==> config.mk <==
export PLATFORM = ihp-sg13g2
export DESIGN_NAME = xmem_cfg_issuer
export DESIGN_NICKNAME = d
export VERILOG_FILES = /design/src/rtl/xmem_cfg_issuer.sv
export SDC_FILE = /design/constraint.sdc
export NUM_CORES = 1
export LEC_CHECK = 0
export BUFFER_PORTS_ARGS = -buffer_cell sg13g2_buf_4
export CORE_ASPECT_RATIO = 2
export CORE_MARGIN = 18
export CORE_UTILIZATION = 57
export DETAILED_ROUTE_END_ITERATION = 10
export PLACE_DENSITY = 0.9
export SLEW_MARGIN = 10
export SYNTH_ARGS = -nofsm -noshare
export SYNTH_HDL_FRONTEND = slang
export SYNTH_SLANG_ARGS = --single-unit
==> constraint.sdc <==
create_clock -name clk -period 3.93 [get_ports clk]
set_input_delay 0.9825 -clock clk [delete_from_list [all_inputs] [get_ports clk]]
set_output_delay 0.9825 -clock clk [all_outputs]
set_load 0.01 [all_outputs]
==> src/rtl/xmem_cfg_issuer.sv <==
// xmem_cfg_issuer: serialises config records (cmd, idx, data, repeat) into
// single-word writes on the config bus, inside the xmem config window.
// Optional feature macro: XMEM_CFG_READBACK_EN (read back and compare each write).
module xmem_cfg_issuer #(
  parameter int unsigned XMEM_CFG_ABIT = 19,
  parameter int unsigned CMD_W         = 6,
  parameter int unsigned IDX_W         = 12,
  parameter int unsigned CMD_NUM       = 40,
  parameter int unsigned DW            = 32,
  parameter int unsigned CNT_W         = 8
) (
  input  logic             clk,
  input  logic             rst,
  input  logic             s_valid,
  output logic             s_ready,
  input  logic [CMD_W-1:0] s_cmd,
  input  logic [IDX_W-1:0] s_idx,
  input  logic [DW-1:0]    s_data,
  input  logic [CNT_W-1:0] s_cnt,
  input  logic             s_data_inc,
  output logic             m_req,
  output logic             m_we,
  output logic [31:0]      m_addr,
  output logic [DW-1:0]    m_wdata,
  input  logic             m_gnt,
  input  logic             m_rvalid,
  input  logic [DW-1:0]    m_rdata,
  output logic             busy,
  output logic             err,
  output logic [1:0]       err_code,
  input  logic             err_clr,
  output logic [15:0]      wr_cnt
);

  localparam int unsigned AW     = 32;
  localparam int unsigned WCNT_W = 16;
  localparam int unsigned ERR_W  = 2;

  localparam logic [ERR_W-1:0] ERR_NONE = ERR_W'(0);
  localparam logic [ERR_W-1:0] ERR_CMD  = ERR_W'(1);
  localparam logic [ERR_W-1:0] ERR_RB   = ERR_W'(2);

  localparam logic [AW-1:0] WIN_BIT = AW'(1) << XMEM_CFG_ABIT;

  typedef enum logic [1:0] {
    ST_IDLE    = 2'd0,
    ST_ISSUE   = 2'd1,
    ST_RB_REQ  = 2'd2,
    ST_RB_WAIT = 2'd3
  } state_e;

  state_e             state_q;
  logic               s_ready_q;
  logic               m_req_q;
  logic               m_we_q;
  logic [AW-1:0]      m_addr_q;
  logic [DW-1:0]      m_wdata_q;
  logic               busy_q;
  logic [CNT_W-1:0]   beats_q;
  logic               inc_q;
  logic [WCNT_W-1:0]  wr_cnt_q;
  logic               err_q;
  logic [ERR_W-1:0]   err_code_q;

  logic               accept;
  logic               cmd_legal;
  logic [AW-1:0]      first_addr;
  logic [CNT_W-1:0]   first_beats;
  logic [AW-1:0]      addr_nxt;
  logic [DW-1:0]      data_nxt;
  logic               last_beat;
  logic               new_err;
  logic [ERR_W-1:0]   new_code;

  assign accept      = (state_q == ST_IDLE) && s_valid && s_ready_q;
  assign cmd_legal   = (32'(s_cmd) < CMD_NUM);
  assign first_addr  = WIN_BIT | (AW'(s_cmd) << IDX_W) | AW'(s_idx);
  assign first_beats = (s_cnt == '0) ? CNT_W'(1) : s_cnt;
  // Index field wraps on its own; the cmd field and window bit are untouched.
  assign addr_nxt    = {m_addr_q[AW-1:IDX_W], m_addr_q[IDX_W-1:0] + IDX_W'(1)};
  assign data_nxt    = inc_q ? (m_wdata_q + DW'(1)) : m_wdata_q;
  assign last_beat   = (beats_q == CNT_W'(1));

`ifdef XMEM_CFG_READBACK_EN
  logic rb_mismatch;
  assign rb_mismatch = (state_q == ST_RB_WAIT) && m_rvalid && (m_rdata != m_wdata_q);
`else
  logic unused_rb;
  assign unused_rb = ^{m_rvalid, m_rdata};
`endif

  // Error source selection: illegal command on accept, or readback mismatch.
  always_comb begin
    new_err  = 1'b0;
    new_code = ERR_NONE;
    if (accept && !cmd_legal) begin
      new_err  = 1'b1;
      new_code = ERR_CMD;
    end
`ifdef XMEM_CFG_READBACK_EN
    else if (rb_mismatch) begin
      new_err  = 1'b1;
      new_code = ERR_RB;
    end
`endif
  end

  // Record sequencer: accept, issue beats, optionally read back each write.
  always_ff @(posedge clk) begin
    if (rst) begin
      state_q   <= ST_IDLE;
      s_ready_q <= 1'b1;
      m_req_q   <= 1'b0;
      m_we_q    <= 1'b0;
      m_addr_q  <= '0;
      m_wdata_q <= '0;
      busy_q    <= 1'b0;
      beats_q   <= '0;
      inc_q     <= 1'b0;
      wr_cnt_q  <= '0;
    end else begin
      case (state_q)
        ST_IDLE: begin
          if (accept && cmd_legal) begin
            m_addr_q  <= first_addr;
            m_wdata_q <= s_data;
            beats_q   <= first_beats;
            inc_q     <= s_data_inc;
            m_req_q   <= 1'b1;
            m_we_q    <= 1'b1;
            s_ready_q <= 1'b0;
            busy_q    <= 1'b1;
            state_q   <= ST_ISSUE;
          end
        end
        ST_ISSUE: begin
          if (m_gnt) begin
            wr_cnt_q <= wr_cnt_q + WCNT_W'(1);
`ifdef XMEM_CFG_READBACK_EN
            // Same address, now as a read; advance happens after the compare.
            m_we_q  <= 1'b0;
            state_q <= ST_RB_REQ;
`else
            m_addr_q  <= addr_nxt;
            m_wdata_q <= data_nxt;
            beats_q   <= beats_q - CNT_W'(1);
            if (last_beat) begin
              m_req_q   <= 1'b0;
              m_we_q    <= 1'b0;
              s_ready_q <= 1'b1;
              busy_q    <= 1'b0;
              state_q   <= ST_IDLE;
            end
`endif
          end
        end
`ifdef XMEM_CFG_READBACK_EN
        ST_RB_REQ: begin
          if (m_gnt) begin
            m_req_q <= 1'b0;
            state_q <= ST_RB_WAIT;
          end
        end
        ST_RB_WAIT: begin
          if (m_rvalid) begin
            m_addr_q  <= addr_nxt;
            m_wdata_q <= data_nxt;
            beats_q   <= beats_q - CNT_W'(1);
            if (last_beat) begin
              s_ready_q <= 1'b1;
              busy_q    <= 1'b0;
              state_q   <= ST_IDLE;
            end else begin
              m_req_q <= 1'b1;
              m_we_q  <= 1'b1;
              state_q <= ST_ISSUE;
            end
          end
        end
`endif
        default: begin
          m_req_q   <= 1'b0;
          m_we_q    <= 1'b0;
          s_ready_q <= 1'b1;
          busy_q    <= 1'b0;
          state_q   <= ST_IDLE;
        end
      endcase
    end
  end

  // Sticky error flag: clear wins over a new error; first error code is kept.
  always_ff @(posedge clk) begin
    if (rst) begin
      err_q      <= 1'b0;
      err_code_q <= ERR_NONE;
    end else if (err_clr) begin
      err_q      <= 1'b0;
      err_code_q <= ERR_NONE;
    end else if (new_err && !err_q) begin
      err_q      <= 1'b1;
      err_code_q <= new_code;
    end
  end

  assign s_ready  = s_ready_q;
  assign m_req    = m_req_q;
  assign m_we     = m_we_q;
  assign m_addr   = m_addr_q;
  assign m_wdata  = m_wdata_q;
  assign busy     = busy_q;
  assign err      = err_q;
  assign err_code = err_code_q;
  assign wr_cnt   = wr_cnt_q;

endmodule

==> results of run 1 <==
==> registers in the layout, indices dropped and copies added (netlist names) <==
register  cells
busy          1
s_ready       1
wr_cnt       16
err           1
inc_q         1
err_code      1
beats_q       8
m_wdata      32
m_addr       19
==> power breakdown <==
part	total [uW]	internal, uW	switching [uW]
sequential	1210	1170	42.6
clock	868	608	259
combinational	297	141	156
==> layout make-up <==
type | instances | share of cell area [%]
tie | 94 | 5.568
clock buffer | 17 | 6.116
inverter | 24 | 1.066
timing repair buffer | 185 | 19.01
sequential | 80 | 31.99
multi-input combinational | 446 | 36.25
==> worst reg2reg max path: cells and delay by family (launching register included) <==
| kind | cells | stage delay, ns |
|---|---|---|
| AOI/OAI and AO/OA | 2 | 0.19 |
| buffers and inverters | 4 | 0.71 |
| DFF | 1 | 0.21 |
| and+or+nand+nor | 4 | 0.68 |
==> placed cells by master (no fill, tap or decap) <==
master / instances
nor3_1: 26
nor3_2: 2
or2_1: 3
and4_1: 3
and3_1: 9
or4_1: 1
nand3_1: 27
nor4_1: 8
inv_1: 24
a221oi_1: 12
nand2_1: 60
a21oi_1: 66
nand4_1: 13
buf_16: 16
and4_2: 2
xnor2_1: 8
buf_4: 136
dfrbpq_1: 80
mux2_2: 3
nand2b_1: 7
o21ai_1: 48
nor2b_2: 1
nand3b_1: 5
tiehi: 80
nor2_1: 60
buf_1: 49
nor4_2: 1
nor2b_1: 8
xor2_1: 8
mux2_1: 20
a21o_1: 16
or2_2: 1
a22oi_1: 17
buf_8: 1
tielo: 14
and2_1: 11
==> metal layers <==
metal / vias up / GRT usage [%] / part of all wire [%]
Metal5: - / 0 / 0
Metal4: 0 / 0.2468 / 8.1
Metal3: 293 / 14.29 / 37
Metal2: 2351 / 34.77 / 55
Metal1: 2575 / - / -
==> cells in the mapped netlist, drive strengths merged <==
master	n	area, um^2
o21ai	48	435.5
or2	4	38.10
nand4	13	141.5
a22oi	17	184.4
a221oi	12	174.2
or4	1	14.52
buf	63	517.1
inv	24	130.6
nor2b	9	85.28
nand2b	7	63.50
a21oi	66	598.8
nor2	60	435.5
nand3b	5	63.50
nand2	60	435.5
and2	11	99.79
nor3	28	268.5
dfrbpq	80	3919
and3	9	114.3
xor2	8	116.1
tiehi	1	7.258
a21o	16	203.2
mux2	23	422.8
nand3	27	244.9
xnor2	8	116.1
tielo	1	7.258
and4	5	76.20
nor4	9	108.9
==> worst paths after layout <==
path,from,endpoint,slack [ns],cells after the start
max,m_gnt,m_wdata[30]$_SDFFE_PP0P_,1.49,11
min,err_code[0]$_SDFFE_PP0P_,err_code[0]$_SDFFE_PP0P_,0.30,2
max reg2reg,busy$_SDFFE_PP0P_,m_wdata[30]$_SDFFE_PP0P_,2.02,10
min reg2reg,err_code[0]$_SDFFE_PP0P_,err_code[0]$_SDFFE_PP0P_,0.30,2
==> cell families (layout without fill, tap and decap cells) <==
| family | after synthesis | in the layout |
|---|---|---|
| buffers and inverters | 87 | 226 |
| other | 2 | 94 |
| AO/OA/AOI/OAI | 159 | 159 |
| multiplexers | 23 | 23 |
| XOR/XNOR | 16 | 16 |
| AND/OR/NAND/NOR | 248 | 248 |
| flip-flops | 80 | 80 |
==> metrics by stage <==
step,utilization [%],hold WS [ns],setup WS [ns]
finish,79.79,0.3001,1.487
global route,79.79,0.3128,1.366
CTS,79.79,0.3001,1.509
detailed placement,74.91,0.2925,1.240
global placement,74.91,0.2789,1.318
floorplan,-,0.2777,1.844
==> reports/metrics.cfg, run 1 <==
[run_status]
outcome = complete, but fails checks
failed_checks = fanout limit

[worst_setup_path]
cp_top_family = buffers and inverters
max_stage_delay_ns = 0.23
cp-end-kind = flip-flop
worstPathMaxFanout = 8
timing.critical_path.buf_inv = 5
slowest_stage = buf_1
crit_top_cell = buf_1
required_ns = 4.10
start_kind = input port
crit_chain = buf_4 -> and2_1 -> buf_1 -> nand2_1 -> buf_1 -> buf_1 -> buf_1 -> or2_1 -> nor3_1 -> a221oi_1 -> o21ai_1
crit_type = in2reg
cp.arrival_ns = 2.61

[layout]
final_area_um2 = 12250
multi_input_area_um2 = 4442
drive_gt1_share_pct = 19.27
num_antenna_cells = 0
fin_nets = 945
seq_area_um2 = 3919
final_cell_count_no_fill = 846
nFillCells = 644
area_delta_synth_final_pct = 35.79

[die]
start_util_pct = 58.75
dieWidth_um = 125.0
design.die.area_um2 = 26730
nWellTaps = 0
boundaryPins = 184
row_count = 46
die_h_um = 213.9
fp.coreArea_um2 = 15360

[drt]
final_antenna_net_count = 0
vias_per_cell = 6.169
wl_metal3_um = 8153
wl_per_cell_um = 26.38
wirelength_um = 22320
dr.first_iter.drc_count = 411
routed-wl-metal4_um = 1808
drt-metal2-wl_um = 12350
drc = 0
dr.pass1.iters = 4
num_vias = 5219

[clock_network]
cts.clk_slew.worst_paths_ns = 0.03
postCtsSetupRepairBufs = 0
cts_sinks = 80
clk_latency_ns = 0.30
cts_tree = built
ctsHoldBuffers = 0
htree_levels = 4
cts_max_path_buffers = 2
clock-root-buffer = buf_8
numCtsBuffers = 17
cts.repair.resized = 0

[timing]
drv_fanout = 1
tightest_slew_ns = 0.3935
slew_viol_final = 0
skew_ns = 0.005073
max-slew-margin-rel_pct = 84.31
tns_ns = 0
rsz0062_at_grt = no
hold_violations = 0
setup_viol = 0
finalCritPeriodShare_pct = 62.16
finalCriticalPeriod_ns = 2.443
fmax_ghz = 0.4093

[synthesis]
yosysSeqAreaShare_pct = 43.44
yosys_register_bits = 80
synth_cells = 615
syn_area_per_cell_um2 = 14.67
syn_area_um2 = 9023
synth-xor-area-share_pct = 2.574
yosysWarnings = 1
synth_compound_area_share_pct = 17.69
yosys.area_share.simple_pct = 24.27
yosys-mux-area-fraction_pct = 4.686
ys_types = 35
synth_comb_area_leader = simple AND/OR/NAND/NOR gates

[grt]
grt.overflow.total = 0
grt_pass1_wl_um = 34380
grt_antenna_before_repair = 0
grt_pass1_vias = 4898
grt_max_degree = 17
grt_use_total_pct = 11.64

[min_path]
hold_class = reg2reg

[flow_run]
max_cap_viol_count = 0

[placement]
gp_congestion = 0.5418
post_dp_cell_area_um2 = 11500
dpl.cell_count = 829
io_buffers = 136
dp_hpwl_um = 17910

[power_and_ir_drop]
power.density_nw_per_um2 = 193.9
p_total_uw = 2375
p_leak_uw = 0.2884
vdd_drop_max_mv = 1.872

Note: power is estimated with default switching activity, not from simulation.
==> run 2: changes to the inputs <==
--- a/config.mk
+++ b/config.mk
@@ -8,9 +8,9 @@
 export BUFFER_PORTS_ARGS = -buffer_cell sg13g2_buf_4
 export CORE_ASPECT_RATIO = 2
 export CORE_MARGIN = 18
-export CORE_UTILIZATION = 57
+export CORE_UTILIZATION = 53
 export DETAILED_ROUTE_END_ITERATION = 10
-export PLACE_DENSITY = 0.9
+export PLACE_DENSITY = 0.84
 export SLEW_MARGIN = 10
 export SYNTH_ARGS = -nofsm -noshare
 export SYNTH_HDL_FRONTEND = slang
==> constraint.sdc (replaced) <==
create_clock -name clk -period 2.35 [get_ports clk]
set_input_delay 0.5875 -clock clk [delete_from_list [all_inputs] [get_ports clk]]
set_output_delay 0.5875 -clock clk [all_outputs]
set_load 0.01 [all_outputs]
==> run 2 against run 1 <==
  * Global-route usage fell by 0.79 points
  * Via count fell by 3.3%
  * Final cell count rose by 0.59%
  * Setup slack got worse by 0.90 ns
  * Critical endpoint is now beats_q[2]$_SDFFE_PP0P_
  * Non-clock buffer count rose by 5
  * Clock skew rose by 0.0028 ns
  * First-iteration DRC count fell by 6.3%
  * Sequential share of layout area fell by 0.10 points
  * Combinational power rose by 67%
  * The flow still finishes with violations (fanout limit)
  * Utilization fell by 5.9 points
  * Highest routed layer is now Metal5
  * Largest power group unchanged
==> reports/metrics.cfg, run 2 (same netlist as run 1, synthesis figures left out) <==
[grt]
grt_pass1_wl_um = 33700  ; was 34380 um
grt_max_degree = 17  ; unchanged
grt_antenna_before_repair = 0  ; unchanged
grt_pass1_vias = 4854  ; was 4898
grt.overflow.total = 0  ; unchanged
grt_use_total_pct = 10.86  ; was 11.64%

[run_status]
failed_checks = fanout limit  ; unchanged
outcome = complete, but fails checks  ; unchanged

[die]
die_h_um = 220.5  ; was 213.9 um
dieWidth_um = 128.3  ; was 125.0 um
row_count = 48  ; was 46
design.die.area_um2 = 28280  ; was 26730 um^2
boundaryPins = 184  ; unchanged
start_util_pct = 54.24  ; was 58.75%
nWellTaps = 0  ; unchanged
fp.coreArea_um2 = 16630  ; was 15360 um^2

[layout]
final_common_cell = buf_4  ; unchanged
seq_area_um2 = 3919  ; unchanged
fin_nets = 950  ; was 945
drive_gt1_share_pct = 19.39  ; was 19.27%
largest_reg_flops = 32  ; unchanged
num_antenna_cells = 0  ; unchanged
mostFrequentLayoutCells = buf_4, dfrbpq_1, tiehi  ; unchanged
multi_input_area_um2 = 4442  ; unchanged
final_area_um2 = 12290  ; was 12250 um^2
final_cell_count_no_fill = 851  ; was 846
area_delta_synth_final_pct = 36.24  ; was 35.79%
nFillCells = 740  ; was 644

[drt]
num_vias = 5048  ; was 5219
dr.pass1.iters = 4  ; unchanged
vias_per_cell = 5.932  ; was 6.169
wl_metal3_um = 8321  ; was 8153 um
maxUsedRoutingLayer = Metal5  ; was Metal4
wl_per_cell_um = 26.00  ; was 26.38 um
drt-metal2-wl_um = 12330  ; was 12350 um
routed-wl-metal4_um = 1454  ; was 1808 um
drc = 0  ; unchanged
wirelength_um = 22120  ; was 22320 um
final_antenna_net_count = 0  ; unchanged
dr.first_iter.drc_count = 385  ; was 411

[clock_network]
cts_sinks = 80  ; unchanged
htree_levels = 4  ; unchanged
cts_max_path_buffers = 2  ; unchanged
cts_tree = built  ; unchanged
ctsHoldBuffers = 0  ; unchanged
clk_latency_ns = 0.29  ; was 0.30 ns
clock-root-buffer = buf_8  ; unchanged
postCtsSetupRepairBufs = 0  ; unchanged
numCtsBuffers = 17  ; unchanged
cts.repair.resized = 0  ; unchanged
cts.clk_slew.worst_paths_ns = 0.03  ; about the same

[placement]
dpl.cell_count = 834  ; was 829
dp_hpwl_um = 18070  ; was 17910 um
post-place-ws_ns = 0.3113  ; was 1.240 ns
io_buffers = 136  ; unchanged
gp_congestion = 0.5464  ; was 0.5418
post_dp_cell_area_um2 = 11540  ; was 11500 um^2

[worst_setup_path]
worstPathMaxFanout = 8  ; unchanged
reg2reg_from = busy$_SDFFE_PP0P_  ; unchanged
r2r_end = beats_q[2]$_SDFFE_PP0P_  ; was m_wdata[30]$_SDFFE_PP0P_
start_kind = input port  ; unchanged
cp.arrival_ns = 1.93  ; was 2.61 ns
r2r_slack_ns = 0.64  ; was 2.02 ns
required_ns = 2.52  ; was 4.10 ns
crit_type = in2reg  ; unchanged
r2r.worst_path.cells = 9  ; was 10
cp-end-kind = flip-flop  ; unchanged

[timing]
rsz0062_at_grt = no  ; unchanged
max-slew-margin-rel_pct = 84.67  ; was 84.31%
tns_ns = 0  ; unchanged
finalCriticalPeriod_ns = 1.762
drv_fanout = 1  ; unchanged
setup_viol = 0  ; unchanged
skew_ns = 0.007881  ; was 0.005073 ns
fmax_ghz = 0.5676
finalCritPeriodShare_pct = 74.97
slew_viol_final = 0  ; unchanged
worst_slack_ns = 0.5882  ; was 1.487 ns
hold_violations = 0  ; unchanged
tightest_slew_ns = 0.3844  ; was 0.3935 ns

[min_path]
whs_path_depth = 2  ; unchanged
hold_path_end = m_addr[12]$_SDFFE_PP0P_  ; was err_code[0]$_SDFFE_PP0P_
hold_start = m_addr[12]$_SDFFE_PP0P_  ; was err_code[0]$_SDFFE_PP0P_
hold_class = reg2reg  ; unchanged

[flow_run]
max_cap_viol_count = 0  ; unchanged

[power_and_ir_drop]
vdd_drop_max_mv = 4.029  ; was 1.872 mV
power.density_nw_per_um2 = 323.2  ; was 193.9 nW/um^2
p_total_uw = 3973  ; was 2375 uW
p_leak_uw = 0.3662  ; was 0.2884 uW

[run 2: cell types whose count changed in the layout (fill, tap and decap cells not counted)]
cell	before	now
buf_1	49	52
buf_2	0	2
[run 2: worst max-delay path, cell delays in order]
cell	delay, ns
buf_4	0.06
nand3b_1	0.17
nor2b_1	0.24
buf_1	0.22
buf_1	0.19
buf_1	0.15
nand2_1	0.07
o21ai_1	0.05
o21ai_1	0.10
a21oi_1	0.09
[run 2: layer usage]
metal   vias to the layer above  track usage [%]
Metal5                        -                0
Metal1                     2584                -
Metal2                     2236            30.94
Metal3                      226            13.66
Metal4                        2           0.7035
[run 2: stage by stage]
stage	utilization, %	hold WS [ns]
floorplan	-	0.2777
global placement	69.39	0.2788
detailed placement	69.39	0.2930
CTS	73.90	0.3009
global route	73.90	0.3097
finish	73.90	0.2993
[run 2: final cells by class]
class	instances	area share [%]
clock buffers	17	6.096
inverters	24	1.063
multi-input cells	446	36.13
flip-flops and latches	80	31.88
tie cells	94	5.550
repair buffers	190	19.28
[run 2: worst max-delay path by stage]
stage / from / endpoint / slack, ns
2_1_floorplan: m_gnt / wr_cnt[15]$_SDFFE_PP0P_ / 0.66
3_3_place_gp: s_cmd[4] / beats_q[1]$_SDFFE_PP0P_ / 0.35
3_5_place_dp: s_valid / beats_q[2]$_SDFFE_PP0P_ / 0.31
4_1_cts: s_valid / beats_q[2]$_SDFFE_PP0P_ / 0.59
5_1_grt: s_cmd[4] / beats_q[2]$_SDFFE_PP0P_ / 0.48
6_report: s_valid / beats_q[2]$_SDFFE_PP0P_ / 0.59
[run 2: power by group]
part	total (uW)	switching, uW	internal [uW]
Sequential	2030	73.0	1950
Combinational	495	258	237
Clock	1450	434	1020
==> run 3: changes to the inputs <==
--- a/config.mk
+++ b/config.mk
@@ -5,12 +5,13 @@
 export SDC_FILE = /design/constraint.sdc
 export NUM_CORES = 1
 export LEC_CHECK = 0
+export ABC_AREA = 1
 export BUFFER_PORTS_ARGS = -buffer_cell sg13g2_buf_4
 export CORE_ASPECT_RATIO = 2
 export CORE_MARGIN = 18
-export CORE_UTILIZATION = 53
+export CORE_UTILIZATION = 46
 export DETAILED_ROUTE_END_ITERATION = 10
-export PLACE_DENSITY = 0.84
+export PLACE_DENSITY = 0.79
 export SLEW_MARGIN = 10
 export SYNTH_ARGS = -nofsm -noshare
 export SYNTH_HDL_FRONTEND = slang
==> constraint.sdc (replaced) <==
create_clock -name clk -period 1.61 [get_ports clk]
set_input_delay 0.4025 -clock clk [delete_from_list [all_inputs] [get_ports clk]]
set_output_delay 0.4025 -clock clk [all_outputs]
set_load 0.01 [all_outputs]
==> run 3 against run 2 <==
  * Area after synthesis shrank 8.0%
  * Utilization shrank 2.0 points
  * The flow finishes with violations (fanout limit, setup timing)
  * Critical path type is now reg2reg
  * Final cell count grew 12%
  * Highest routed layer is now Metal4
  * First-iteration DRC count shrank 25%
  * Count of clock-buffer cells in the layout grew 15
  * Sequential share of layout area shrank 1.3 points
  * Total power grew 59%
  * Die area grew 4.7%
  * Largest power group unchanged
  * Largest cell class is now registers
==> reports/metrics.cfg, run 3 <==
[timing]
slew_viol_final = 0  ; unchanged
drv_fanout = 1  ; unchanged
setup_viol = 20  ; was 0
finalCriticalPeriod_ns = 2.249
rsz0062_at_grt = yes  ; was no
max-slew-margin-rel_pct = 90.49  ; was 84.67%
skew_ns = 0.01376  ; was 0.007881 ns
finalCritPeriodShare_pct = 139.7
worst_slack_ns = -0.6390  ; was 0.5882 ns
fmax_ghz = 0.4447
hold_violations = 0  ; unchanged
tightest_slew_ns = 0.2385  ; was 0.3844 ns

[die]
nWellTaps = 0  ; unchanged
row_count = 50  ; was 48
die_h_um = 226.0  ; was 220.5 um
dieWidth_um = 131.0  ; was 128.3 um
design.die.area_um2 = 29610  ; was 28280 um^2
fp.coreArea_um2 = 17870  ; was 16630 um^2
start_util_pct = 46.47  ; was 54.24%
boundaryPins = 184  ; unchanged

[clock_network]
cts.clk_slew.worst_paths_ns = 0.03  ; about the same
cts_max_path_buffers = 2  ; unchanged
clock-root-buffer = buf_8  ; unchanged
htree_levels = 4  ; unchanged
numCtsBuffers = 17  ; unchanged
clk_latency_ns = 0.30  ; was 0.29 ns
cts_tree = built  ; unchanged
cts_sinks = 80  ; unchanged

[synthesis]
yosysSeqAreaShare_pct = 47.19  ; was 43.44%
syn_area_um2 = 8305  ; was 9023 um^2
synth.most_common_cell = nand2_1  ; was dfrbpq_1
synth_top_cell_area_share_pct = 47.19  ; was 43.44%
yosysTopAreaCell = dfrbpq_1  ; unchanged
ys_types = 29  ; was 35
synthFlopType = dfrbpq_1  ; unchanged
yosys_register_bits = 80  ; unchanged
synth_cells = 575  ; was 615
yosysWarnings = 1  ; unchanged
synthTopCellsByArea = dfrbpq_1, a21oi_1, nand2_1, o21ai_1, inv_1  ; was dfrbpq_1, a21oi_1, nand2_1, nor2_1, o21ai_1
synth_commonest_cells = nand2_1, dfrbpq_1, inv_1  ; was dfrbpq_1, a21oi_1, nand2_1, nor2_1, buf_1
syn_area_per_cell_um2 = 14.44  ; was 14.67 um^2

[run_status]
failed_checks = fanout limit, setup timing  ; was fanout limit
outcome = complete, but fails checks  ; unchanged

[worst_setup_path]
worstPathMaxFanout = 5  ; was 8
r2r_slack_ns = -0.64  ; was 0.64 ns
crit_type = reg2reg  ; was in2reg
cp-endpoint = m_wdata[30]$_SDFFE_PP0P_  ; was beats_q[2]$_SDFFE_PP0P_
cp-end-kind = flip-flop  ; unchanged
r2r_end = m_wdata[30]$_SDFFE_PP0P_  ; was beats_q[2]$_SDFFE_PP0P_
reg2reg_from = m_wdata[2]$_SDFFE_PP0P_  ; was busy$_SDFFE_PP0P_
cp.arrival_ns = 2.43  ; was 1.93 ns
required_ns = 1.79  ; was 2.52 ns
crit_start = m_wdata[2]$_SDFFE_PP0P_  ; was s_valid
start_kind = flip-flop  ; was input port
r2r.worst_path.cells = 17  ; was 9

[layout]
mostFrequentLayoutCells = buf_1, buf_4, tiehi  ; was buf_4, dfrbpq_1, tiehi
final_common_cell = buf_1  ; was buf_4
num_antenna_cells = 0  ; unchanged
drive_gt1_share_pct = 25.76  ; was 19.39%
largest_reg_flops = 32  ; unchanged
utilization_pct = 71.93  ; was 73.90%
final_area_um2 = 12860  ; was 12290 um^2
area_delta_synth_final_pct = 54.80  ; was 36.24%
fin_nets = 1035  ; was 950

[grt]
grt_use_total_pct = 9.988  ; was 10.86%
grt_antenna_before_repair = 0  ; unchanged
grt_pass1_vias = 5078  ; was 4854
grt.overflow.total = 0  ; unchanged
grt_pass1_wl_um = 33360  ; was 33700 um
grt_max_degree = 17  ; unchanged

[drt]
drc = 0  ; unchanged
wl_metal3_um = 8443  ; was 8321 um
routed-wl-metal4_um = 881  ; was 1454 um
num_vias = 4988  ; was 5048
dr.first_iter.drc_count = 287  ; was 385
vias_per_cell = 5.245  ; was 5.932
final_antenna_net_count = 0  ; unchanged
wirelength_um = 21320  ; was 22120 um
drt-metal2-wl_um = 11990  ; was 12330 um
dr.pass1.iters = 5  ; was 4
wl_per_cell_um = 22.42  ; was 26.00 um

[placement]
dp_hpwl_um = 16220  ; was 18070 um
io_buffers = 136  ; unchanged
gp_congestion = 0.5976  ; was 0.5464
post_dp_cell_area_um2 = 11320  ; was 11540 um^2
post-place-ws_ns = -0.5481  ; was 0.3113 ns

[min_path]
hold_class = in2reg  ; was reg2reg

[flow_run]
max_cap_viol_count = 0  ; unchanged

[power_and_ir_drop]
power.density_nw_per_um2 = 490.6  ; was 323.2 nW/um^2
vdd_drop_max_mv = 9.260  ; was 4.029 mV
p_leak_uw = 0.4139  ; was 0.3662 uW

## run 3: cell types whose count changed after synthesis, sizes merged, moves of 16 or more
cell	delta
nand2	+29
a22oi	-16
nand3	-18
inv	+49
mux2	-23
nor2	-29
## run 3: cell type report
type                    instances  area, um^2
inverters                      73       430.0
clock buffers                  32       858.2
tie cells                      94       682.2
flip-flops and latches         80        3928
multi-input cells             372        3623
fillers                       839        5017
repair buffers                300        3333
## run 3: how the worst min path moves through the flow
stage	cells after the start	start	slack, ns	to
2_1_floorplan	2	inc_q$_SDFFE_PP0P_	0.27	inc_q$_SDFFE_PP0P_
3_3_place_gp	2	inc_q$_SDFFE_PP0P_	0.28	inc_q$_SDFFE_PP0P_
3_5_place_dp	1	wr_cnt[15]$_SDFFE_PP0P_	0.28	wr_cnt[15]$_SDFFE_PP0P_
4_1_cts	3	s_idx[8]	0.27	m_addr[8]$_SDFFE_PP0P_
5_1_grt	3	s_idx[8]	0.26	m_addr[8]$_SDFFE_PP0P_
6_report	3	s_idx[8]	0.29	m_addr[8]$_SDFFE_PP0P_
## run 3: per-stage QoR
stage | hold slack (ns) | TNS [ns] | power [uW] | std cells
3_3_place_gp | 0.2770 | -5.482 | 3946 | 858
2_1_floorplan | 0.2661 | -7.254 | 3527 | 667
5_1_grt | 0.2577 | -10.92 | 6534 | 951
6_report | 0.2884 | -7.399 | 6306 | 951
3_5_place_dp | 0.2832 | -7.007 | 3972 | 858
4_1_cts | 0.2745 | -6.278 | 6278 | 952
## run 3: logic make-up after synthesis
family | count (synthesis) | synth area share (%)
buffers and inverters | 121 | 10.71
AO/OA/AOI/OAI | 174 | 21.15
XOR/XNOR | 14 | 2.447
other | 2 | 0.1748
AND/OR/NAND/NOR | 184 | 18.33
flip-flops | 80 | 47.19
## run 3: timing repair
item | in CTS | in global routing
hold buffers | 0 | 0
endpoints found under the hold margin | 0 | 0
pin swaps | 14 | 18
setup endpoints to repair | 23 | 49
cloned | 0 | 0
setup buffers | 65 | 42
resized for setup | 11 | 48
## run 3: report_power, final
part / switching, uW / internal (uW) / total (uW)
Combinational: 515 / 481 / 995
Clock: 693 / 1590 / 2280
Sequential: 96.4 / 2930 / 3030
## run 3: critical path, stage by stage, from the launching register on
cell and delay, ns:
dfrbpq_2 0.18, nand3_1 0.12, nor3_2 0.13, nand4_1 0.16, nor3_2 0.13, nand4_1 0.19
nor3_2 0.13, nand4_1 0.12, buf_2 0.11, nor3_2 0.08, nand4_1 0.14, buf_4 0.12
nor3_2 0.13, buf_1 0.12, nand3b_1 0.09, nand3_1 0.06, nand2b_1 0.06, a21oi_1 0.06
## run 3: layer usage
| metal | track usage (%) | vias to the layer above | part of all wire (%) |
|---|---|---|---|
| Metal1 | - | 2610 | - |
| Metal2 | 27.85 | 2227 | 56 |
| Metal3 | 13.62 | 151 | 40 |
| Metal4 | 0.4309 | 0 | 4.1 |
| Metal5 | 0 | - | 0 |
